Note: the PDK is modified. The flow below ran on IHP SG13G2 with a modified .lib file, in which the cells' delays, pin capacitances and power were randomly rescaled. The results are therefore not those of the original IHP SG13G2. The other PDK files (.lef, .gds, wire RC) are unchanged.

==> config.mk <==
export PLATFORM = ihp-sg13g2
export DESIGN_NAME = pipelined_control_unit
export DESIGN_NICKNAME = d
export VERILOG_FILES = /design/src/rtl/riscv_ctrl_pkg.sv /design/src/rtl/pipelined_control_unit_md_sequencer.sv /design/src/rtl/pipelined_control_unit.sv
export SDC_FILE = /design/constraint.sdc
export NUM_CORES = 1
export LEC_CHECK = 0
export BUFFER_PORTS_ARGS = -buffer_cell sg13g2_buf_2
export CAP_MARGIN = 20
export CORE_UTILIZATION = 30
export CTS_CLUSTER_SIZE = 4
export DETAILED_ROUTE_END_ITERATION = 8
export LIB_FILES = /design/modified/sg13g2_stdcell_typ_1p20V_25C.lib
export RECOVER_POWER = 25
export SLEW_MARGIN = 15
export SYNTH_ARGS = -nofsm -noshare
export SYNTH_HDL_FRONTEND = slang
export SYNTH_SLANG_ARGS = --single-unit
==> constraint.sdc <==
create_clock -name clk -period 5.21 [get_ports clk]
set_input_delay 1.042 -clock clk [delete_from_list [all_inputs] [get_ports clk]]
set_output_delay 1.042 -clock clk [all_outputs]
set_load 0.05 [all_outputs]
==> src/rtl/riscv_ctrl_pkg.sv <==
// Shared encodings for the RISC-V decode-stage control unit: opcodes, ALU codes,
// control field enums, the ID/EX control record and the MUL/DIV sequencer states.
package riscv_ctrl_pkg;

  localparam logic [6:0] OP_LOAD   = 7'b0000011;
  localparam logic [6:0] OP_STORE  = 7'b0100011;
  localparam logic [6:0] OP_BRANCH = 7'b1100011;
  localparam logic [6:0] OP_REG    = 7'b0110011;
  localparam logic [6:0] OP_IMM    = 7'b0010011;
  localparam logic [6:0] OP_JAL    = 7'b1101111;
  localparam logic [6:0] OP_JALR   = 7'b1100111;
  localparam logic [6:0] OP_LUI    = 7'b0110111;
  localparam logic [6:0] OP_AUIPC  = 7'b0010111;

  localparam logic [6:0] F7_BASE   = 7'b0000000;
  localparam logic [6:0] F7_ALT    = 7'b0100000;
  localparam logic [6:0] F7_MULDIV = 7'b0000001;

  localparam logic [4:0] ALU_ADD  = 5'h00;
  localparam logic [4:0] ALU_SUB  = 5'h01;
  localparam logic [4:0] ALU_AND  = 5'h02;
  localparam logic [4:0] ALU_OR   = 5'h03;
  localparam logic [4:0] ALU_XOR  = 5'h04;
  localparam logic [4:0] ALU_SLT  = 5'h05;
  localparam logic [4:0] ALU_SLTU = 5'h06;
  localparam logic [4:0] ALU_SLL  = 5'h07;
  localparam logic [4:0] ALU_SRL  = 5'h08;
  localparam logic [4:0] ALU_SRA  = 5'h09;
  localparam logic [4:0] ALU_LUI  = 5'h0A;
  // M codes are ALU_MUL + funct3, so MUL..REMU occupy 0x10..0x17.
  localparam logic [4:0] ALU_MUL  = 5'h10;
  localparam logic [4:0] ALU_REMU = 5'h17;

  typedef enum logic [2:0] {IMM_I = 3'd0, IMM_S = 3'd1, IMM_B = 3'd2, IMM_J = 3'd3, IMM_U = 3'd4} imm_src_e;
  typedef enum logic [1:0] {RES_ALU = 2'b00, RES_MEM = 2'b01, RES_PC4 = 2'b10} result_src_e;
  typedef enum logic [1:0] {MEM_B = 2'b00, MEM_H = 2'b01, MEM_W = 2'b10} mem_size_e;
  typedef enum logic {MD_IDLE = 1'b0, MD_BUSY = 1'b1} md_state_e;

  typedef struct packed {
    logic        valid;
    logic        illegal;
    logic        reg_write;
    logic        mem_write;
    logic        alu_src;
    logic        branch;
    logic        jump;
    logic        use_pc_a;
    logic        is_jalr;
    result_src_e result_src;
    logic [4:0]  alu_ctrl;
    imm_src_e    imm_src;
    mem_size_e   mem_size;
    logic        mem_unsigned;
    logic        is_md;
  } ctrl_t;

  function automatic logic [4:0] alu_base(input logic [2:0] funct3, input logic alt);
    logic [4:0] code;
    case (funct3)
      3'b000:  code = alt ? ALU_SUB : ALU_ADD;
      3'b001:  code = ALU_SLL;
      3'b010:  code = ALU_SLT;
      3'b011:  code = ALU_SLTU;
      3'b100:  code = ALU_XOR;
      3'b101:  code = alt ? ALU_SRA : ALU_SRL;
      3'b110:  code = ALU_OR;
      default: code = ALU_AND;
    endcase
    return code;
  endfunction

endpackage

==> src/rtl/pipelined_control_unit_md_sequencer.sv <==
// MUL/DIV E-stage occupancy sequencer: counts down the remaining busy cycles and
// flags the single final-occupancy cycle of a multi-cycle op.
module md_sequencer
  import riscv_ctrl_pkg::*;
(
  input  logic       clk,
  input  logic       reset,
  input  logic       start,
  input  logic [7:0] latency,
  input  logic       load_e,
  input  logic       md_in_e,
  output logic       busy,
  output logic       done
);

  md_state_e  state_q, state_d;
  logic [7:0] cnt_q, cnt_d;
  logic       done_seen_q, done_seen_d;

  assign busy = (state_q == MD_BUSY);
  assign done = md_in_e & ~busy & ~done_seen_q;

  always_comb begin
    // NOTE: every always_comb output gets a default first so no path infers a latch.
    state_d = state_q;
    cnt_d   = cnt_q;
    case (state_q)
      MD_IDLE: begin
        if (start) begin
          state_d = MD_BUSY;
          cnt_d   = latency - 8'd1;
        end
      end
      MD_BUSY: begin
        cnt_d = cnt_q - 8'd1;
        if (cnt_q == 8'd1) state_d = MD_IDLE;
      end
    endcase
  end

  // The flag keeps a stalled op from pulsing done twice; any E load clears it.
  always_comb begin
    done_seen_d = done_seen_q | done;
    if (load_e) done_seen_d = 1'b0;
  end

  always_ff @(posedge clk) begin
    // NOTE: sequential state uses non-blocking assignments so all flops update together.
    if (reset) begin
      state_q     <= MD_IDLE;
      cnt_q       <= 8'd0;
      done_seen_q <= 1'b0;
    end else begin
      state_q     <= state_d;
      cnt_q       <= cnt_d;
      done_seen_q <= done_seen_d;
    end
  end

endmodule

==> src/rtl/pipelined_control_unit.sv <==
// RISC-V decode-stage control: decodes InstrD (RV32I + optional RV32M) and registers
// the control word into E with stall, flush, valid and MUL/DIV occupancy handling.
module pipelined_control_unit
  import riscv_ctrl_pkg::*;
#(
  parameter int ENABLE_M   = 1,
  parameter int MUL_CYCLES = 2,
  parameter int DIV_CYCLES = 33,
  parameter int ALU_CTRL_W = 5
) (
  input  logic                  clk,
  input  logic                  reset,
  input  logic [31:0]           InstrD,
  input  logic                  ValidD,
  input  logic                  StallE,
  input  logic                  FlushE,
  output logic                  RegWriteE,
  output logic                  MemWriteE,
  output logic                  ALUSrcE,
  output logic                  BranchE,
  output logic                  JumpE,
  output logic                  UsePCEforAE,
  output logic                  isJalrE,
  output logic [1:0]            ResultSrcE,
  output logic [ALU_CTRL_W-1:0] ALUControlE,
  output logic [2:0]            ImmSrcE,
  output logic [1:0]            MemSizeE,
  output logic                  MemUnsignedE,
  output logic                  ValidE,
  output logic                  IllegalE,
  output logic                  MdStallD,
  output logic                  MdDoneE
);

  logic [6:0] opcode, funct7;
  logic [2:0] funct3;
  ctrl_t      dec, ctrl_d, ctrl_q;
  logic       hold, md_busy, md_done, md_start;
  logic [7:0] md_lat;
  logic       unused_instr;

  assign opcode       = InstrD[6:0];
  assign funct3       = InstrD[14:12];
  assign funct7       = InstrD[31:25];
  assign unused_instr = ^{InstrD[24:15], InstrD[11:7]};

  always_comb begin
    dec       = '0;
    dec.valid = 1'b1;
    case (opcode)
      OP_LOAD: begin
        dec.reg_write    = 1'b1;
        dec.alu_src      = 1'b1;
        dec.result_src   = RES_MEM;
        dec.imm_src      = IMM_I;
        dec.alu_ctrl     = ALU_ADD;
        dec.mem_unsigned = funct3[2];
        dec.illegal      = (funct3 == 3'b011) || (funct3[2:1] == 2'b11);
        case (funct3[1:0])
          2'b00:   dec.mem_size = MEM_B;
          2'b01:   dec.mem_size = MEM_H;
          default: dec.mem_size = MEM_W;
        endcase
      end
      OP_STORE: begin
        dec.mem_write = 1'b1;
        dec.alu_src   = 1'b1;
        dec.imm_src   = IMM_S;
        dec.alu_ctrl  = ALU_ADD;
        dec.illegal   = (funct3 > 3'b010);
        case (funct3[1:0])
          2'b00:   dec.mem_size = MEM_B;
          2'b01:   dec.mem_size = MEM_H;
          default: dec.mem_size = MEM_W;
        endcase
      end
      OP_BRANCH: begin
        dec.branch   = 1'b1;
        dec.imm_src  = IMM_B;
        dec.alu_ctrl = funct3[2] ? (funct3[1] ? ALU_SLTU : ALU_SLT) : ALU_SUB;
        dec.illegal  = (funct3[2:1] == 2'b01);
      end
      OP_REG: begin
        dec.reg_write = 1'b1;
        if (funct7 == F7_MULDIV) begin
          dec.alu_ctrl = ALU_MUL | {2'b00, funct3};
          dec.is_md    = 1'b1;
          dec.illegal  = (ENABLE_M == 0);
        end else begin
          dec.alu_ctrl = alu_base(funct3, funct7[5]);
          dec.illegal  = !((funct7 == F7_BASE) ||
                           (funct7 == F7_ALT && (funct3 == 3'b000 || funct3 == 3'b101)));
        end
      end
      OP_IMM: begin
        dec.reg_write = 1'b1;
        dec.alu_src   = 1'b1;
        dec.imm_src   = IMM_I;
        dec.alu_ctrl  = alu_base(funct3, funct7[5] & (funct3 == 3'b101));
      end
      OP_JAL: begin
        dec.reg_write  = 1'b1;
        dec.jump       = 1'b1;
        dec.alu_src    = 1'b1;
        dec.use_pc_a   = 1'b1;
        dec.imm_src    = IMM_J;
        dec.result_src = RES_PC4;
        dec.alu_ctrl   = ALU_ADD;
      end
      OP_JALR: begin
        dec.reg_write  = 1'b1;
        dec.jump       = 1'b1;
        dec.is_jalr    = 1'b1;
        dec.alu_src    = 1'b1;
        dec.imm_src    = IMM_I;
        dec.result_src = RES_PC4;
        dec.alu_ctrl   = ALU_ADD;
      end
      OP_LUI: begin
        dec.reg_write = 1'b1;
        dec.alu_src   = 1'b1;
        dec.imm_src   = IMM_U;
        dec.alu_ctrl  = ALU_LUI;
      end
      OP_AUIPC: begin
        dec.reg_write = 1'b1;
        dec.alu_src   = 1'b1;
        dec.use_pc_a  = 1'b1;
        dec.imm_src   = IMM_U;
        dec.alu_ctrl  = ALU_ADD;
      end
      default: dec.illegal = 1'b1;
    endcase
    // An illegal instruction travels as a valid, side-effect-free slot.
    if (dec.illegal) begin
      dec         = '0;
      dec.valid   = 1'b1;
      dec.illegal = 1'b1;
    end
  end

  assign hold     = StallE | md_busy;
  assign md_lat   = funct3[2] ? 8'(DIV_CYCLES) : 8'(MUL_CYCLES);
  assign md_start = ~hold & ~FlushE & ValidD & dec.is_md & (md_lat > 8'd1);

  always_comb begin
    if (hold)                 ctrl_d = ctrl_q;
    else if (FlushE | ~ValidD) ctrl_d = '0;
    else                      ctrl_d = dec;
  end

  always_ff @(posedge clk) begin
    if (reset) ctrl_q <= '0;
    else       ctrl_q <= ctrl_d;
  end

  md_sequencer u_md_seq (
    .clk     (clk),
    .reset   (reset),
    .start   (md_start),
    .latency (md_lat),
    .load_e  (~hold),
    .md_in_e (ctrl_q.valid & ctrl_q.is_md),
    .busy    (md_busy),
    .done    (md_done)
  );

  assign RegWriteE    = ctrl_q.reg_write;
  assign MemWriteE    = ctrl_q.mem_write;
  assign ALUSrcE      = ctrl_q.alu_src;
  assign BranchE      = ctrl_q.branch;
  assign JumpE        = ctrl_q.jump;
  assign UsePCEforAE  = ctrl_q.use_pc_a;
  assign isJalrE      = ctrl_q.is_jalr;
  assign ResultSrcE   = ctrl_q.result_src;
  assign ALUControlE  = ALU_CTRL_W'(ctrl_q.alu_ctrl);
  assign ImmSrcE      = ctrl_q.imm_src;
  assign MemSizeE     = ctrl_q.mem_size;
  assign MemUnsignedE = ctrl_q.mem_unsigned;
  assign ValidE       = ctrl_q.valid;
  assign IllegalE     = ctrl_q.illegal;
  assign MdStallD     = md_busy;
  assign MdDoneE      = md_done;

endmodule
==> ihp-sg13g2_excerpts/config.mk <==
# Excerpt of ihp-sg13g2/config.mk
# A value set with ?= is a default, which the design's own settings replace.
export DONT_USE_CELLS += \
sg13g2_lgcp_1 \
sg13g2_sighold \
sg13g2_slgcp_1 \
sg13g2_dfrbp_2
export MIN_ROUTING_LAYER    ?= Metal2
export MAX_ROUTING_LAYER    ?= Metal5
==> ihp-sg13g2_excerpts/tech.lef <==
# Excerpt of ihp-sg13g2/lef/sg13g2_tech.lef
LAYER Metal1
  TYPE ROUTING ;
  DIRECTION HORIZONTAL ;
  PITCH 0.42 ;
  WIDTH 0.16 ;
END Metal1
LAYER Metal2
  TYPE ROUTING ;
  DIRECTION VERTICAL ;
  PITCH 0.48 ;
  WIDTH 0.20 ;
END Metal2
LAYER Metal3
  TYPE ROUTING ;
  DIRECTION HORIZONTAL ;
  PITCH 0.42 ;
  WIDTH 0.20 ;
END Metal3
LAYER Metal4
  TYPE ROUTING ;
  DIRECTION VERTICAL ;
  PITCH 0.48 ;
  WIDTH 0.20 ;
END Metal4
LAYER Metal5
  TYPE ROUTING ;
  DIRECTION HORIZONTAL ;
  PITCH 0.42 ;
  WIDTH 0.20 ;
END Metal5
# Excerpt of ihp-sg13g2/lef/sg13g2_stdcell.lef
SITE CoreSite
  CLASS CORE ;
  SIZE 0.48 BY 3.78 ;
END CoreSite
==> ihp-sg13g2_excerpts/setRC.tcl <==
# Excerpt of ihp-sg13g2/setRC.tcl
# Resistance in kohm and capacitance in pF, per um of wire. Final timing uses extracted values instead.
set_layer_rc -layer Metal2 -resistance 2.53519E-03 -capacitance 1.69121E-04
set_layer_rc -layer Metal3 -resistance 1.54329E-03 -capacitance 1.82832E-04
set_layer_rc -layer Metal4 -resistance 6.31424E-04 -capacitance 1.66454E-04
set_layer_rc -layer Metal5 -resistance 6.84051E-04 -capacitance 8.57431E-05
set_wire_rc -signal -resistance 2.07259E-03 -capacitance 1.73072E-04
set_wire_rc -clock -resistance 2.48603E-03 -capacitance 1.44812E-04
==> ihp-sg13g2_excerpts/modified/cells.lib <==
/* Modified .lib (not the original IHP SG13G2 values) */
/* An excerpt, not the whole library; the values are the modified ones that the flow read. It holds,
   for a selection of cell families, the type with the most instances after synthesis of run 1. It
   also covers part of the worst setup path after layout of run 1. Some of that path's arcs have
   their delay table, with only the index points near the path's slews and loads. Where several
   tables fit an arc's edges, the slowest sets its delay; tables that set no delay on this path are
   left out. Further tables are examples, with their first few index points only. Other cells,
   attributes and tables are omitted. */
/* /design/modified/sg13g2_stdcell_typ_1p20V_25C.lib (modified) */
library (sg13g2_stdcell_typ_1p20V_25C) {
  delay_model : table_lookup;
  capacitive_load_unit (1,pf);
  leakage_power_unit : "1pW";
  time_unit : "1ns";
  voltage_unit : "1V";
  input_threshold_pct_fall : 50;
  input_threshold_pct_rise : 50;
  nom_voltage : 1.2;
  output_threshold_pct_fall : 50;
  output_threshold_pct_rise : 50;
  slew_lower_threshold_pct_fall : 20;
  slew_lower_threshold_pct_rise : 20;
  slew_upper_threshold_pct_fall : 80;
  slew_upper_threshold_pct_rise : 80;
  power_lut_template (POWER_7x7ds1) {
    variable_1 : input_transition_time;
    variable_2 : total_output_net_capacitance;
  }
  lu_table_template (TIMING_DELAY_7x7ds1) {
    variable_1 : input_net_transition;
    variable_2 : total_output_net_capacitance;
  }
  power_lut_template (passive_POWER_7x1ds1) {
    variable_1 : input_transition_time;
  }
  cell (sg13g2_a21oi_1) {
    area : 9.072;
    cell_leakage_power : 101.885;
    pin (Y) {
      direction : "output";
      function : "!((A1*A2)+B1)";
      timing () {
        related_pin : "B1";
        timing_sense : negative_unate;
        timing_type : combinational;
        when : "(A1 * !A2)";
        cell_fall (TIMING_DELAY_7x7ds1) {
          index_1 ("0.174, 0.3294");
          index_2 ("0.001, 0.0234, 0.039");
          values ( \
            "0.0912535, 0.254231, 0.326831", \
            "0.115724, 0.33908, 0.432068" \
          );
        }
      }
    }
    pin (A1) {
      direction : "input";
      capacitance : 0.00247141;
    }
    pin (A2) {
      direction : "input";
      capacitance : 0.00250058;
    }
    pin (B1) {
      direction : "input";
      capacitance : 0.0023602;
    }
  }
  cell (sg13g2_and2_1) {
    area : 9.072;
    cell_leakage_power : 159.628;
    pin (X) {
      direction : "output";
      function : "(A*B)";
      timing () {
        related_pin : "A";
        timing_sense : positive_unate;
        timing_type : combinational;
        cell_rise (TIMING_DELAY_7x7ds1) {
          index_1 ("0.0186, 0.0966, 0.174");
          index_2 ("0.001, 0.0234");
          values ( \
            "0.100109, 0.203974", \
            "0.148716, 0.25405", \
            "0.180613, 0.287194" \
          );
        }
      }
    }
    pin (A) {
      direction : "input";
      capacitance : 0.00239001;
    }
    pin (B) {
      direction : "input";
      capacitance : 0.00238395;
    }
  }
  cell (sg13g2_buf_1) {
    area : 7.2576;
    cell_leakage_power : 201.88;
    pin (X) {
      direction : "output";
      function : "A";
      timing () {
        related_pin : "A";
        timing_sense : positive_unate;
        timing_type : combinational;
        cell_fall (TIMING_DELAY_7x7ds1) {
          index_1 ("0.0186, 0.0966, 0.174, 0.3294, 0.6408");
          index_2 ("0.0234, 0.039, 0.0648");
          values ( \
            "0.207151, 0.274126, 0.384323", \
            "0.272901, 0.340003, 0.450288", \
            "0.313851, 0.381162, 0.491741", \
            "0.373611, 0.44074, 0.551441", \
            "0.455562, 0.522758, 0.633197" \
          );
        }
      }
    }
    pin (A) {
      direction : "input";
      capacitance : 0.00190125;
    }
  }
  cell (sg13g2_buf_2) {
    area : 9.072;
    pin (X) {
      direction : "output";
      function : "A";
      timing () {
        related_pin : "A";
        timing_sense : positive_unate;
        timing_type : combinational;
        cell_fall (TIMING_DELAY_7x7ds1) {
          index_1 ("0.0186, 0.0966");
          index_2 ("0.001, 0.0468, 0.078");
          values ( \
            "0.117212, 0.235331, 0.302796", \
            "0.186871, 0.307486, 0.375114" \
          );
        }
      }
    }
    pin (A) {
      direction : "input";
      capacitance : 0.00220018;
    }
  }
  cell (sg13g2_dfrbpq_1) {
    area : 48.9888;
    cell_leakage_power : 495.201;
    pin (Q) {
      direction : "output";
      function : "IQ";
      timing () {
        related_pin : "CLK";
        timing_sense : non_unate;
        timing_type : rising_edge;
        cell_rise (TIMING_DELAY_7x7ds1) {
          index_1 ("0.0186, 0.0966, 0.174");
          index_2 ("0.001, 0.0234, 0.039");
          values ( \
            "0.218837, 0.310178, 0.370821", \
            "0.271436, 0.363583, 0.424388", \
            "0.307373, 0.39935, 0.460139" \
          );
        }
      }
    }
    pin (CLK) {
      direction : "input";
      capacitance : 0.00232653;
      internal_power () {
        rise_power (passive_POWER_7x1ds1) {
          index_1 ("0.0186, 0.0966, 0.174");
          values ( \
            "0.0121515, 0.0117266, 0.0117556" \
          );
        }
      }
    }
    pin (D) {
      direction : "input";
      capacitance : 0.00119248;
    }
    pin (RESET_B) {
      direction : "input";
      capacitance : 0.00427279;
    }
    ff (IQ,IQN) {
      clear : "RESET_B'";
      clocked_on : "CLK";
      next_state : "D";
    }
  }
  cell (sg13g2_inv_1) {
    area : 5.4432;
    cell_leakage_power : 66.7834;
    pin (Y) {
      direction : "output";
      function : "!(A)";
      timing () {
        related_pin : "A";
        timing_sense : negative_unate;
        timing_type : combinational;
        cell_rise (TIMING_DELAY_7x7ds1) {
          index_1 ("0.174, 0.3294, 0.6408");
          index_2 ("0.001, 0.0234, 0.039, 0.0648");
          values ( \
            "0.0722106, 0.235104, 0.308406, 0.417491", \
            "0.089717, 0.311107, 0.403564, 0.530419", \
            "0.11026, 0.421486, 0.546141, 0.711973" \
          );
        }
      }
    }
    pin (A) {
      direction : "input";
      capacitance : 0.00243733;
    }
  }
  cell (sg13g2_mux2_1) {
    area : 18.144;
    cell_leakage_power : 293.143;
    pin (X) {
      direction : "output";
      function : "(!S*A0)+(S*A1)";
      timing () {
        related_pin : "A0";
        timing_sense : positive_unate;
        timing_type : combinational;
        cell_rise (TIMING_DELAY_7x7ds1) {
          index_1 ("0.0186, 0.0966, 0.174");
          index_2 ("0.001, 0.0234, 0.039");
          values ( \
            "0.0863164, 0.163473, 0.211971", \
            "0.125117, 0.202637, 0.251241", \
            "0.151521, 0.230016, 0.278776" \
          );
        }
      }
    }
    pin (A0) {
      direction : "input";
      capacitance : 0.00222444;
    }
    pin (A1) {
      direction : "input";
      capacitance : 0.00230769;
    }
    pin (S) {
      direction : "input";
      capacitance : 0.00404025;
    }
  }
  cell (sg13g2_nand2_1) {
    area : 7.2576;
    cell_leakage_power : 118.619;
    pin (Y) {
      direction : "output";
      function : "!(A*B)";
      internal_power () {
        related_pin : "B";
        rise_power (POWER_7x7ds1) {
          index_1 ("0.0186, 0.0966");
          index_2 ("0.001, 0.0234");
          values ( \
            "0.00245523, 0.00264093", \
            "0.00226322, 0.00246959" \
          );
        }
      }
    }
    pin (A) {
      direction : "input";
      capacitance : 0.00225103;
    }
    pin (B) {
      direction : "input";
      capacitance : 0.00232293;
    }
  }
  cell (sg13g2_nand4_1) {
    area : 10.8864;
    pin (Y) {
      direction : "output";
      function : "!(A*B*C*D)";
      timing () {
        related_pin : "B";
        timing_sense : negative_unate;
        timing_type : combinational;
        cell_fall (TIMING_DELAY_7x7ds1) {
          index_1 ("0.0966, 0.174, 0.3294");
          index_2 ("0.0234, 0.039");
          values ( \
            "0.295286, 0.424367", \
            "0.327175, 0.457205", \
            "0.385169, 0.520627" \
          );
        }
      }
    }
    pin (A) {
      direction : "input";
      capacitance : 0.0022394;
    }
    pin (B) {
      direction : "input";
      capacitance : 0.00234807;
    }
    pin (C) {
      direction : "input";
      capacitance : 0.00236267;
    }
    pin (D) {
      direction : "input";
      capacitance : 0.00233949;
    }
  }
  cell (sg13g2_nor2_1) {
    area : 7.2576;
    cell_leakage_power : 96.1913;
    pin (Y) {
      direction : "output";
      function : "!(A+B)";
      timing () {
        related_pin : "A";
        timing_sense : negative_unate;
        timing_type : combinational;
        cell_rise (TIMING_DELAY_7x7ds1) {
          index_1 ("0.0186, 0.0966, 0.174");
          index_2 ("0.001, 0.0234");
          values ( \
            "0.069214, 0.285313", \
            "0.108257, 0.336666", \
            "0.129472, 0.381473" \
          );
        }
      }
    }
    pin (A) {
      direction : "input";
      capacitance : 0.00252376;
    }
    pin (B) {
      direction : "input";
      capacitance : 0.00242282;
    }
  }
  cell (sg13g2_o21ai_1) {
    area : 9.072;
    cell_leakage_power : 221.62;
    pin (Y) {
      direction : "output";
      function : "!((A1+A2)*B1)";
      timing () {
        related_pin : "A1";
        timing_sense : negative_unate;
        timing_type : combinational;
        cell_rise (TIMING_DELAY_7x7ds1) {
          index_1 ("0.174, 0.3294, 0.6408");
          index_2 ("0.001, 0.0234, 0.039");
          values ( \
            "0.170826, 0.425647, 0.587699", \
            "0.21027, 0.501781, 0.670637", \
            "0.265593, 0.628549, 0.818589" \
          );
        }
      }
      timing () {
        related_pin : "A2";
        timing_sense : negative_unate;
        timing_type : combinational;
        cell_rise (TIMING_DELAY_7x7ds1) {
          index_1 ("0.0186, 0.0966, 0.174");
          index_2 ("0.001, 0.0234");
          values ( \
            "0.0877257, 0.324546", \
            "0.131846, 0.377988", \
            "0.162813, 0.430193" \
          );
        }
      }
      internal_power () {
        related_pin : "B1";
        rise_power (POWER_7x7ds1) {
          index_1 ("0.0186, 0.0966");
          index_2 ("0.001, 0.0234, 0.039");
          values ( \
            "0.00236481, 0.00308194, 0.00307129", \
            "0.00215065, 0.00275236, 0.00280677" \
          );
        }
      }
    }
    pin (A1) {
      direction : "input";
      capacitance : 0.00273096;
    }
    pin (A2) {
      direction : "input";
      capacitance : 0.00270589;
    }
    pin (B1) {
      direction : "input";
      capacitance : 0.0025998;
    }
  }
  cell (sg13g2_or2_1) {
    area : 9.072;
    cell_leakage_power : 134.427;
    pin (X) {
      direction : "output";
      function : "(A+B)";
      timing () {
        related_pin : "A";
        timing_sense : positive_unate;
        timing_type : combinational;
        cell_rise (TIMING_DELAY_7x7ds1) {
          index_1 ("0.0186, 0.0966, 0.174");
          index_2 ("0.001, 0.0234, 0.039");
          values ( \
            "0.0569304, 0.123564, 0.167432", \
            "0.0944657, 0.161628, 0.205549", \
            "0.118672, 0.186713, 0.230592" \
          );
        }
      }
    }
    pin (A) {
      direction : "input";
      capacitance : 0.00192563;
    }
    pin (B) {
      direction : "input";
      capacitance : 0.00179175;
    }
  }
  cell (sg13g2_tiehi) {
    area : 7.2576;
    cell_leakage_power : 54.0015;
    pin (L_HI) {
      direction : "output";
      function : "1";
    }
  }
  cell (sg13g2_xor2_1) {
    area : 14.5152;
    cell_leakage_power : 216.236;
    pin (X) {
      direction : "output";
      function : "(A^B)";
      timing () {
        related_pin : "A";
        timing_sense : non_unate;
        timing_type : combinational;
        cell_rise (TIMING_DELAY_7x7ds1) {
          index_1 ("0.0186, 0.0966, 0.174");
          index_2 ("0.001, 0.0234, 0.039");
          values ( \
            "0.0622498, 0.202107, 0.297895", \
            "0.09258, 0.237193, 0.333293", \
            "0.111141, 0.266728, 0.363632" \
          );
        }
      }
    }
    pin (A) {
      direction : "input";
      capacitance : 0.00540055;
    }
    pin (B) {
      direction : "input";
      capacitance : 0.00482747;
    }
  }
}
Results with the modified .lib:
[Word level (Yosys, flattened, before mapping)]
Index checks and enable logic that the tools add are counted.
Word-level totals
  output and inout port bits: 24
  flip-flop bits (word level): 33
Operators by class
  reduce and logical (&&, ||, !) cells: 16
  equal/unequal tests: 22
  bitwise logic cells: 16
  muxes and demuxes: 34
  $add $sub $neg: 2
  magnitude comparators: 2
Operators with widths (count)
  case mux 4 bit (7 select lines): 2
  == test 7 x 6 -> 1 bit, second input constant: 4
  two-way mux 23 bit: 1
  two-way mux 22 bit: 1
  == test 7 bit, second input constant: 3
  case mux 5 bit (4 select lines): 1
  two-way mux 1 bit: 17
  case mux 8 bit (2 select lines): 1
  == test 7 x 5 -> 1 bit, second input constant: 2
  OR reduction 7 bit: 2
  case mux 3 bit (4 select lines): 1
  OR reduction 2 bit: 5
  == test 3 bit, second input constant: 3
  bitwise AND 1 bit: 8
  == test 8 x 1 -> 1 bit, second input constant: 1
  two-way mux 8 bit: 1
  case mux 2 bit (2 select lines): 2
  subtractor 8 x 1 -> 8 bit, second input constant: 1
  == test 7 x 1 -> 1 bit, second input constant: 1
  == test 7 x 2 -> 1 bit, second input constant: 1
  zero test 7 bit: 1
  subtractor 6 x 1 -> 7 bit, second input constant: 1
  == test 3 x 2 -> 1 bit, second input constant: 2
  greater-than comparator 6 x 1 -> 1 bit, second input constant: 1
  other kinds (19): 29

[Depth between registers and ports, before layout]
Gate-level depths: netlist of run 1.
  depth after elaboration: 12
  mapped depth: 8
  depth with buffers taken out: 5

[Hierarchy]
A second synthesis of run 1 with hierarchy kept.
Unflattened totals
  cell total of the unflattened synthesis: 256
  area, all modules: 3793.5 um^2
Modules (own cells, without submodules)
  pipelined_control_unit: times used 1, area an instance 2556.2 um^2, cells each 175
  md_sequencer: times used 1, area an instance 1237.3 um^2, cells each 81

[Worst setup path before layout of run 1]
Ideal clock, no wire load.
  path kind: reg-to-output
  start point: reg u_md_seq.state_q, in the netlist u_md_seq.busy
  end point: out MdDoneE
  stages on the path, launching flop included: 3
  data arrival time: 1584 ps
  slack: 2584 ps
  path through: dfrbpq_1 -> buf_4 -> nor3_1
Between the ends
  cells in the longest elaborated chain, start to end: 3
RTL lines
  from (decl): RTL line pipelined_control_unit_md_sequencer.sv:16  | md_state_e state_q, state_d;
  from (signal assigned): RTL line pipelined_control_unit_md_sequencer.sv:54  | state_q <= state_d;
  inverter 1 bit: RTL line pipelined_control_unit_md_sequencer.sv:21  | assign done = md_in_e & ~busy & ~done_seen_q;
  bitwise AND 1 bit (2 in a row): RTL line pipelined_control_unit_md_sequencer.sv:21
  to (decl): RTL line pipelined_control_unit.sv:32  | output logic MdDoneE
No other way between the ends.

[Final worst setup path of run 1]
  start point: in InstrD[5]
  end point: reg ctrl_q, in the netlist MemSizeE[0]
Between the ends
  cells in the longest elaborated chain, start to end: 5
  elaborated cells on any way between the ends: 15
RTL lines
  from (decl): RTL line pipelined_control_unit.sv:13  | input logic [31:0] InstrD,
  == test 7 x 6 -> 1 bit, or another cell as far along: RTL line pipelined_control_unit.sv:50  | case (opcode)
  OR reduction 5 bit (no source line) / OR reduction 2 bit (equally long branches)
  case mux 1 bit (5 select lines) / two-way mux 2 bit (equally long branches)
  two-way mux 22 bit (*): RTL line pipelined_control_unit.sv:135  | if (dec.illegal) begin
  two-way mux 23 bit (*): RTL line pipelined_control_unit.sv:148  | else if (FlushE | ~ValidD) ctrl_d = '0;
  to (signal assigned): RTL line pipelined_control_unit.sv:154  | else ctrl_q <= ctrl_d;
  to (decl): RTL line pipelined_control_unit.sv:37  | ctrl_t dec, ctrl_d, ctrl_q;
Every way passes the cells marked *; elsewhere a longest branch is shown, timed or not.
A chain may end at the register's enable or synchronous reset.

[Use of the excerpt's cells after synthesis of run 1]
Instances and area
  dfrbpq_1: count 31, area of all instances 1518.7 um^2
  nand2_1: count 25, area of all instances 181.4 um^2
  o21ai_1: count 21, area of all instances 190.5 um^2
  nor2_1: count 13, area of all instances 94.3 um^2
  a21oi_1: count 10, area of all instances 90.7 um^2
  inv_1: count 10, area of all instances 54.4 um^2
  buf_1: count 8, area of all instances 58.1 um^2
  or2_1: count 6, area of all instances 54.4 um^2
  nand4_1: count 5, area of all instances 54.4 um^2
  and2_1: count 3, area of all instances 27.2 um^2
  xor2_1: count 2, area of all instances 29.0 um^2
  mux2_1: count 1, area of all instances 18.1 um^2
  buf_2: count 1, area of all instances 9.1 um^2
  tiehi: count 1, area of all instances 7.3 um^2
  other types (16): count 67, area of all instances 749.1 um^2
  all cells: count 204, area of all instances 3136.8 um^2

[Worst setup path after layout of run 1, arc by arc]
Loads are pin plus wire capacitance. Wire resistance can move a delay away from a plain table lookup.
Start of the path
  path kind: input-to-reg
  input arrival: 1.0420 ns
Arcs
  buf_2: pins A -> X, transitions fall -> fall, wire delay to the input 0.0000 ns, slew at the input 0.0001 ns, load 0.0063 pF, arc delay 0.1143 ns
  buf_1: pins A -> X, transitions fall -> fall, wire delay to the input 0.0000 ns, slew at the input 0.0429 ns, load 0.0313 pF, arc delay 0.2611 ns
  inv_1: pins A -> Y, transitions fall -> rise, wire delay to the input 0.0008 ns, slew at the input 0.1969 ns, load 0.0254 pF, arc delay 0.2562 ns
  a21oi_1: pins B1 -> Y, transitions rise -> fall, wire delay to the input 0.0003 ns, slew at the input 0.2011 ns, load 0.0032 pF, arc delay 0.1124 ns
  o21ai_1: pins A2 -> Y, transitions fall -> rise, wire delay to the input 0.0000 ns, slew at the input 0.1014 ns, load 0.0114 pF, arc delay 0.2481 ns
  nand4_1: pins B -> Y, transitions rise -> fall, wire delay to the input 0.0001 ns, slew at the input 0.2230 ns, load 0.0300 pF, arc delay 0.4009 ns
  buf_1: pins A -> X, transitions fall -> fall, wire delay to the input 0.0006 ns, slew at the input 0.3760 ns, load 0.0354 pF, arc delay 0.4373 ns
  o21ai_1: pins A1 -> Y, transitions fall -> rise, wire delay to the input 0.0006 ns, slew at the input 0.2264 ns, load 0.0028 pF, arc delay 0.2052 ns
End of the path
  data arrival time: 3.0800 ns
  required time: 5.4620 ns
  slack: 2.3820 ns

Results with the modified .lib:
==> flow_metrics.env, run 1 <==
export IMPL_grt_ovfl_total=0
export IMPL_min_period_ns=2.83
export IMPL_viasPerCell=5.66
export IMPL_worst_hold_slack_ns=0.376
export IMPL_grt_busiest_layer="Metal2"
export IMPL_wire_per_inst_um=22.6
export IMPL_finalNetCount=324
export IMPL_clk_pin_slew_worst_paths_ns=0.07
export IMPL_synth_avg_cell_area_um2=15.4
export IMPL_drc=0
export IMPL_drt_iter0_markers=68
export IMPL_cts_tree="built"
export IMPL_synthToLayoutAreaGrowth_pct=22.0
export IMPL_clockBufferDepth=2
export IMPL_io_buffers=45
export IMPL_fillers=671
export IMPL_synth_comb_area_leader="simple AND/OR/NAND/NOR gates"
export IMPL_n_tap_cell=0
export IMPL_syn_instance_count=204
export IMPL_crit_required_ns=5.46
export IMPL_grt_pass1_vias=1641
export IMPL_fin_util_pct=38.3
export IMPL_synth_warning_count=1
export IMPL_start_kind="primary input"
export IMPL_layout_drive_gt1_share_pct=17.5
export IMPL_dpl_hpwl_um=5130
export IMPL_finalHoldViolations=0
export IMPL_yosysUniqueCellTypes=30
export IMPL_p_per_area_nw_per_um2=135
export IMPL_yosys_area_share_simple_pct=28.5
export IMPL_setup_violations=0
export IMPL_postCtsSetupRepairBufs=0
export IMPL_ys_seq_area_share_pct=48.4
export IMPL_cts_resized=0
export IMPL_slew_violations=0
export IMPL_ir_worst_vdd_mv=1.46
export IMPL_grt_util_metal4_pct=0
export IMPL_antenna_left=0
export IMPL_drv_fanout=0
export IMPL_maxCapViolations=0
export IMPL_clkLatencyLatePin_ns=0.45
export IMPL_synthMuxAreaShare_pct=0.578
export IMPL_cts_sinks=31
export IMPL_num_rows=26
export IMPL_grt_max_degree=9
export IMPL_die_y_um=137
export IMPL_endpoint_kind="register"
export IMPL_worst_pin_slew_ns=0.846
export IMPL_cp_arrival_ns=3.08
export IMPL_p_leak_uw=0.385
export IMPL_slew_headroom_pct=66.3
export IMPL_htreeDepth=3
export IMPL_initial_core_util_pct=31.4
export IMPL_synth_top_cells_by_area="dfrbpq_1, o21ai_1, nand2_1"
export IMPL_core_area_um2=10000
export IMPL_ys_ff_latch=31
export IMPL_cts_root_buf="buf_4"
export IMPL_synth_compound_area_share_pct=15.3
export IMPL_setup_tns_ns=0
export IMPL_synth_xor_area_share_pct=0.925
export IMPL_grt_util_metal3_pct=8.21
export IMPL_outcome="complete, no violations"
export IMPL_grtUsageTotal_pct=4.78
export IMPL_fp_dieW_um=137
export IMPL_hp_class="register to register"
export IMPL_synthFlopType="dfrbpq_1"
export IMPL_use_metal2_pct=11.2
export IMPL_grt_pass1_wl_um=10100
export IMPL_crit_path_max_fanout=8
export IMPL_antenna_found_initial=0
export IMPL_cts_hold_buf=0
export IMPL_io_pins=61
export IMPL_yosys_area_top_type="dfrbpq_1"
export IMPL_synth_top_area_share_pct=48.4
export IMPL_dieArea_um2=18800
export IMPL_via_count=1619
export IMPL_fin_crit_sh_pct=54.3
export IMPL_place_congestion=0.521
export IMPL_cts_buffers=9
export IMPL_drt_wl_total_um=6450
export IMPL_critical_path_class="primary input to register"
export IMPL_dr_pass1_iters=4
export IMPL_rsz0062_at_grt="false"
export IMPL_insertedDiodeCount=0
export IMPL_syn_area_um2=3140
export IMPL_fin_skew_ns=0.00394
export IMPL_max_freq_mhz=354
-- cell usage after synthesis, types with 6 or more instances --
cell / number
or2_1: 6
buf_1: 8
dfrbpq_1: 31
nand2_1: 25
nor4_1: 6
inv_1: 10
nand3_1: 11
nor3_1: 10
a22oi_1: 7
o21ai_1: 21
nor2_1: 13
a21oi_1: 10
-- kinds of logic after synthesis --
logic type / after synthesis
flip-flops: 31
XOR/XNOR: 2
multiplexers: 1
buffers and inverters: 23
other: 1
AND/OR/NAND/NOR: 99
AO/OA/AOI/OAI: 47
-- critical path: stages --
cell and delay [ns]:
buf_2 0.11, buf_1 0.26, inv_1 0.26, a21oi_1 0.11
o21ai_1 0.25, nand4_1 0.40, buf_1 0.44, o21ai_1 0.21
-- state kept, by name (all words and copies together) (netlist names), 2 cells and up --
register        cells
ImmSrcE             3
ResultSrcE          2
MemSizeE            2
ALUControlE         5
u_md_seq.cnt_q      8
-- cells in the final DEF, fill, tap and decap left out, drive strengths merged --
cell type  instances
o21ai             21
nor2              14
mux2               1
nand3             11
and3               1
xor2               2
a21o               4
a22oi              7
nor4               6
or4                2
inv               11
buf               64
or2                6
a21oi             10
nand4              5
dfrbpq            31
tiehi             31
nand2b             5
and2               3
or3                2
nand2             25
nand3b             3
and4               2
a221oi             5
nor3              10
nor2b              4
-- metal layers --
metal   wire, um  part of all wire, %  vias to the layer above
Metal2      3180                   49                      724
Metal3      3200                   50                       17
Metal1         -                    -                      878
Metal5         0                    0                        -
Metal4        73                  1.1                        0
-- final cells by class --
| class | instances | area, um^2 | area share, % |
|---|---|---|---|
| inverter | 10 | 54.4 | 1.42 |
| clock inverter | 1 | 5.44 | 0.142 |
| clock buffer | 9 | 131 | 3.41 |
| timing repair buffer | 55 | 472 | 12.3 |
| sequential | 31 | 1520 | 39.7 |
| tie | 31 | 225 | 5.88 |
| multi-input combinational | 149 | 1420 | 37.2 |
-- through the flow --
step | std cells | cell area [um^2] | setup WS [ns] | total power (uW)
3_5_place_dp | 276 | 3700 | 1.92 | 386
5_1_grt | 286 | 3830 | 2.16 | 533
2_1_floorplan | 234 | 3350 | 2.58 | 375
6_report | 286 | 3830 | 2.38 | 516
4_1_cts | 286 | 3840 | 2.39 | 518
3_3_place_gp | 276 | 3700 | 1.92 | 386
-- power by group --
group	internal, uW	switching (uW)	total [uW]
sequential	351	0.210	351
combinational	12.5	15.0	27.6
clock	88.2	49.1	138
-- worst paths after layout --
check / startpoint / end / slack [ns] / depth (start not counted)
worst max-delay path: InstrD[5] / MemSizeE[0] / 2.38 / 8
worst min-delay path: BranchE / BranchE / 0.38 / 2
worst max register to register: u_md_seq.busy / ImmSrcE[2] / 3.14 / 6
worst min register to register: BranchE / BranchE / 0.38 / 2
Power figures use the tool's default switching activity.
==> run 2: changes to the inputs <==
--- a/config.mk
+++ b/config.mk
@@ -5,6 +5,7 @@
 export SDC_FILE = /design/constraint.sdc
 export NUM_CORES = 1
 export LEC_CHECK = 0
+export ABC_AREA = 1
 export BUFFER_PORTS_ARGS = -buffer_cell sg13g2_buf_2
 export CAP_MARGIN = 20
 export CORE_UTILIZATION = 30
==> constraint.sdc (replaced) <==
create_clock -name clk -period 2.95 [get_ports clk]
set_input_delay 0.59 -clock clk [delete_from_list [all_inputs] [get_ports clk]]
set_output_delay 0.59 -clock clk [all_outputs]
set_load 0.05 [all_outputs]
Results with the modified .lib:
==> run 2 against run 1 <==
Against the previous run: worst hold slack better by 0.015 ns; critical path depth shrank 5; sequential power grew 77%; core utilization decreased by 0.17 points; routed wire length is 1.6% higher; first-iteration DRC count shrank 10%; worst setup slack lost 1.7 ns; power rose by 76%; global-route usage fell by 0.091 points; synthesized cell count increased by 34%; clock skew rose by 0.0019 ns; critical path type is now register to output pin.
==> flow_metrics.env, run 2 <==
export IMPL_outcome="complete, no violations"
export IMPL_drv_fanout=0
export IMPL_clk_pin_slew_worst_paths_ns=0.07
export IMPL_cp_endpoint="MdDoneE"
export IMPL_setup_violations=0
export IMPL_htreeDepth=3
export IMPL_grt_pass1_vias=1770
export IMPL_worst_pin_slew_ns=0.377
export IMPL_wl_metal4_um=72
export IMPL_cts_tree="built"
export IMPL_io_buffers=45
export IMPL_layout_drive_gt1_share_pct=16.3
export IMPL_maxCapViolations=0
export IMPL_r2r_slack_ns=0.97
export IMPL_postCtsSetupRepairBufs=0
export IMPL_n_tap_cell=0
export IMPL_p_leak_uw=0.416
export IMPL_fin_util_pct=38.1
export IMPL_io_pins=61
export IMPL_cts_root_buf="buf_4"
export IMPL_worstPathCellList="buf_1, nor3_1, buf_2"
export IMPL_synthFlopType="dfrbpq_1"
export IMPL_grtUsageTotal_pct=4.68
export IMPL_ys_ff_latch=31
export IMPL_r2r_start="u_md_seq.busy"
export IMPL_rsz0062_at_grt="false"
export IMPL_synth_warning_count=1
export IMPL_regMostFlops="u_md_seq.cnt_q"
export IMPL_via_count=1729
export IMPL_synth_top_cells_by_area="dfrbpq_1, nand2_1, inv_1"
export IMPL_cts_sinks=31
export IMPL_endpoint_kind="output pin"
export IMPL_hp_class="register to register"
export IMPL_r2r_end="MemUnsignedE"
export IMPL_grt_max_degree=9
export IMPL_ys_seq_area_share_pct=44.8
export IMPL_clkLatencyLatePin_ns=0.44
export IMPL_synthToLayoutAreaGrowth_pct=21.6
export IMPL_route_metal3_wl_um=2860
export IMPL_finalNetCount=399
export IMPL_slew_violations=0
export IMPL_grt_ovfl_total=0
export IMPL_yosysUniqueCellTypes=21
export IMPL_syn_instance_count=273
export IMPL_crit_path_max_fanout=7
export IMPL_drt_iter0_markers=61
export IMPL_final_common_cell="nand2_1"
export IMPL_ys_top_cells_by_count="nand2_1, inv_1, dfrbpq_1"
export IMPL_place_congestion=0.508
export IMPL_crit_required_ns=2.36
export IMPL_drt_wl_total_um=6550
export IMPL_cp_depth=3
export IMPL_startpoint="u_md_seq.busy"
export IMPL_slowest_stage="buf_2"
export IMPL_fp_dieW_um=141
export IMPL_ir_worst_vdd_mv=2.74
export IMPL_r2r_cells=10
export IMPL_path_buf_inv=2
export IMPL_dieArea_um2=20000
export IMPL_cts_buffers=9
export IMPL_grt_pass1_wl_um=10500
export IMPL_yosysMostFrequentCell="nand2_1"
export IMPL_clockBufferDepth=2
export IMPL_drt_metal2_wl_um=3620
export IMPL_p_per_area_nw_per_um2=220
export IMPL_dr_pass1_iters=4
export IMPL_cts_hold_buf=0
export IMPL_die_y_um=141
export IMPL_antenna_found_initial=0
export IMPL_slew_headroom_pct=84.9
export IMPL_synth_top_area_share_pct=44.8
export IMPL_largest_reg_flops=8
export IMPL_min_period_ns=2.25
export IMPL_critical_path_class="register to output pin"
export IMPL_num_rows=27
export IMPL_start_kind="register"
export IMPL_wire_per_inst_um=18.2
export IMPL_core_area_um2=10800
export IMPL_dpl_hpwl_um=5500
export IMPL_critPathMaxStageDelay_ns=0.41
export IMPL_viasPerCell=4.79
export IMPL_yosys_area_top_type="dfrbpq_1"
export IMPL_antenna_left=0
export IMPL_synth_avg_cell_area_um2=12.4
export IMPL_mostFrequentLayoutCells="nand2_1, inv_1, buf_2, dfrbpq_1, tiehi"
export IMPL_fin_skew_ns=0.00583
export IMPL_initial_core_util_pct=31.3
export IMPL_cts_resized=0
export IMPL_critical_path_top_delay_family="buffers and inverters"
export IMPL_syn_area_um2=3390
export IMPL_insertedDiodeCount=0
export IMPL_drc=0
export IMPL_finalHoldViolations=0
export IMPL_setup_tns_ns=0
export IMPL_max_freq_mhz=445
export IMPL_cp_arrival_ns=1.66
export IMPL_fin_crit_sh_pct=76.2
==> run 2: cell types whose count changed in the layout (fill, tap and decap cells not counted), sizes merged, moves of 5 or more <==
cell,before,now
a22oi,7,0
a221oi,5,0
a21oi,10,1
nor4,6,1
inv,11,57
nor3,10,2
nand3,11,29
or2,6,0
nand2,25,98
==> run 2: report_power, final <==
| group | internal, uW | switching (uW) |
|---|---|---|
| clock network | 156 | 86.4 |
| logic | 19.9 | 25.2 |
| registers | 620 | 0.359 |
==> run 2: cell families (layout without fill, tap and decap cells) <==
group	count (synthesis)	in the layout	share of synthesized area (%)
AO/OA/AOI/OAI	22	22	6.10
buffers and inverters	59	117	10.6
flip-flops	31	31	44.8
AND/OR/NAND/NOR	160	160	38.3
other	1	31	0.214
==> run 2: routing by layer <==
metal,vias to the layer above,GRT usage (%),share of wire [%]
Metal1,1010,-,-
Metal2,702,11.6,55
Metal3,17,7.60,44
Metal4,0,0,1.1
Metal5,-,0,0
==> run 2: worst min path at each step <==
| stage | from | to | slack (ns) | depth (start not counted) |
|---|---|---|---|---|
| 3_5_place_dp | ALUControlE[1] | ALUControlE[1] | 0.37 | 2 |
| 3_3_place_gp | MemUnsignedE | MemUnsignedE | 0.37 | 2 |
| 4_1_cts | ALUControlE[1] | ALUControlE[1] | 0.40 | 2 |
| 5_1_grt | reset | u_md_seq.busy | 0.40 | 3 |
| 6_report | ResultSrcE[0] | ResultSrcE[0] | 0.39 | 2 |
| 2_1_floorplan | u_md_seq.cnt_q[4] | u_md_seq.cnt_q[4] | 0.41 | 4 |
==> run 2: worst min-delay path, delay by kind of cell (launching register included) <==
kind	cells	cell delay [ns]
and+or+nand+nor	2	0.08
DFF	1	0.27
==> run 2: through the flow <==
step                      power, uW  hold slack (ns)  setup WS [ns]  instances  area [um^2]
after floorplan                 659            0.414          0.920        303         3610
after global placement          679            0.365          0.778        351         4020
after detailed placement        679            0.370          0.765        351         4020
after CTS                       917            0.402          0.651        361         4160
after global routing            940            0.398          0.507        361         4130
final                           908            0.391          0.702        361         4130
==> run 2: area by class of cell <==
type / instances / area [um^2]
fill: 753 / 6700
sequential: 31 / 1520
multi-input combinational: 182 / 1480
timing repair buffer: 51 / 452
inverter: 56 / 312
tie: 31 / 225
clock buffer: 9 / 131
clock inverter: 1 / 5.44
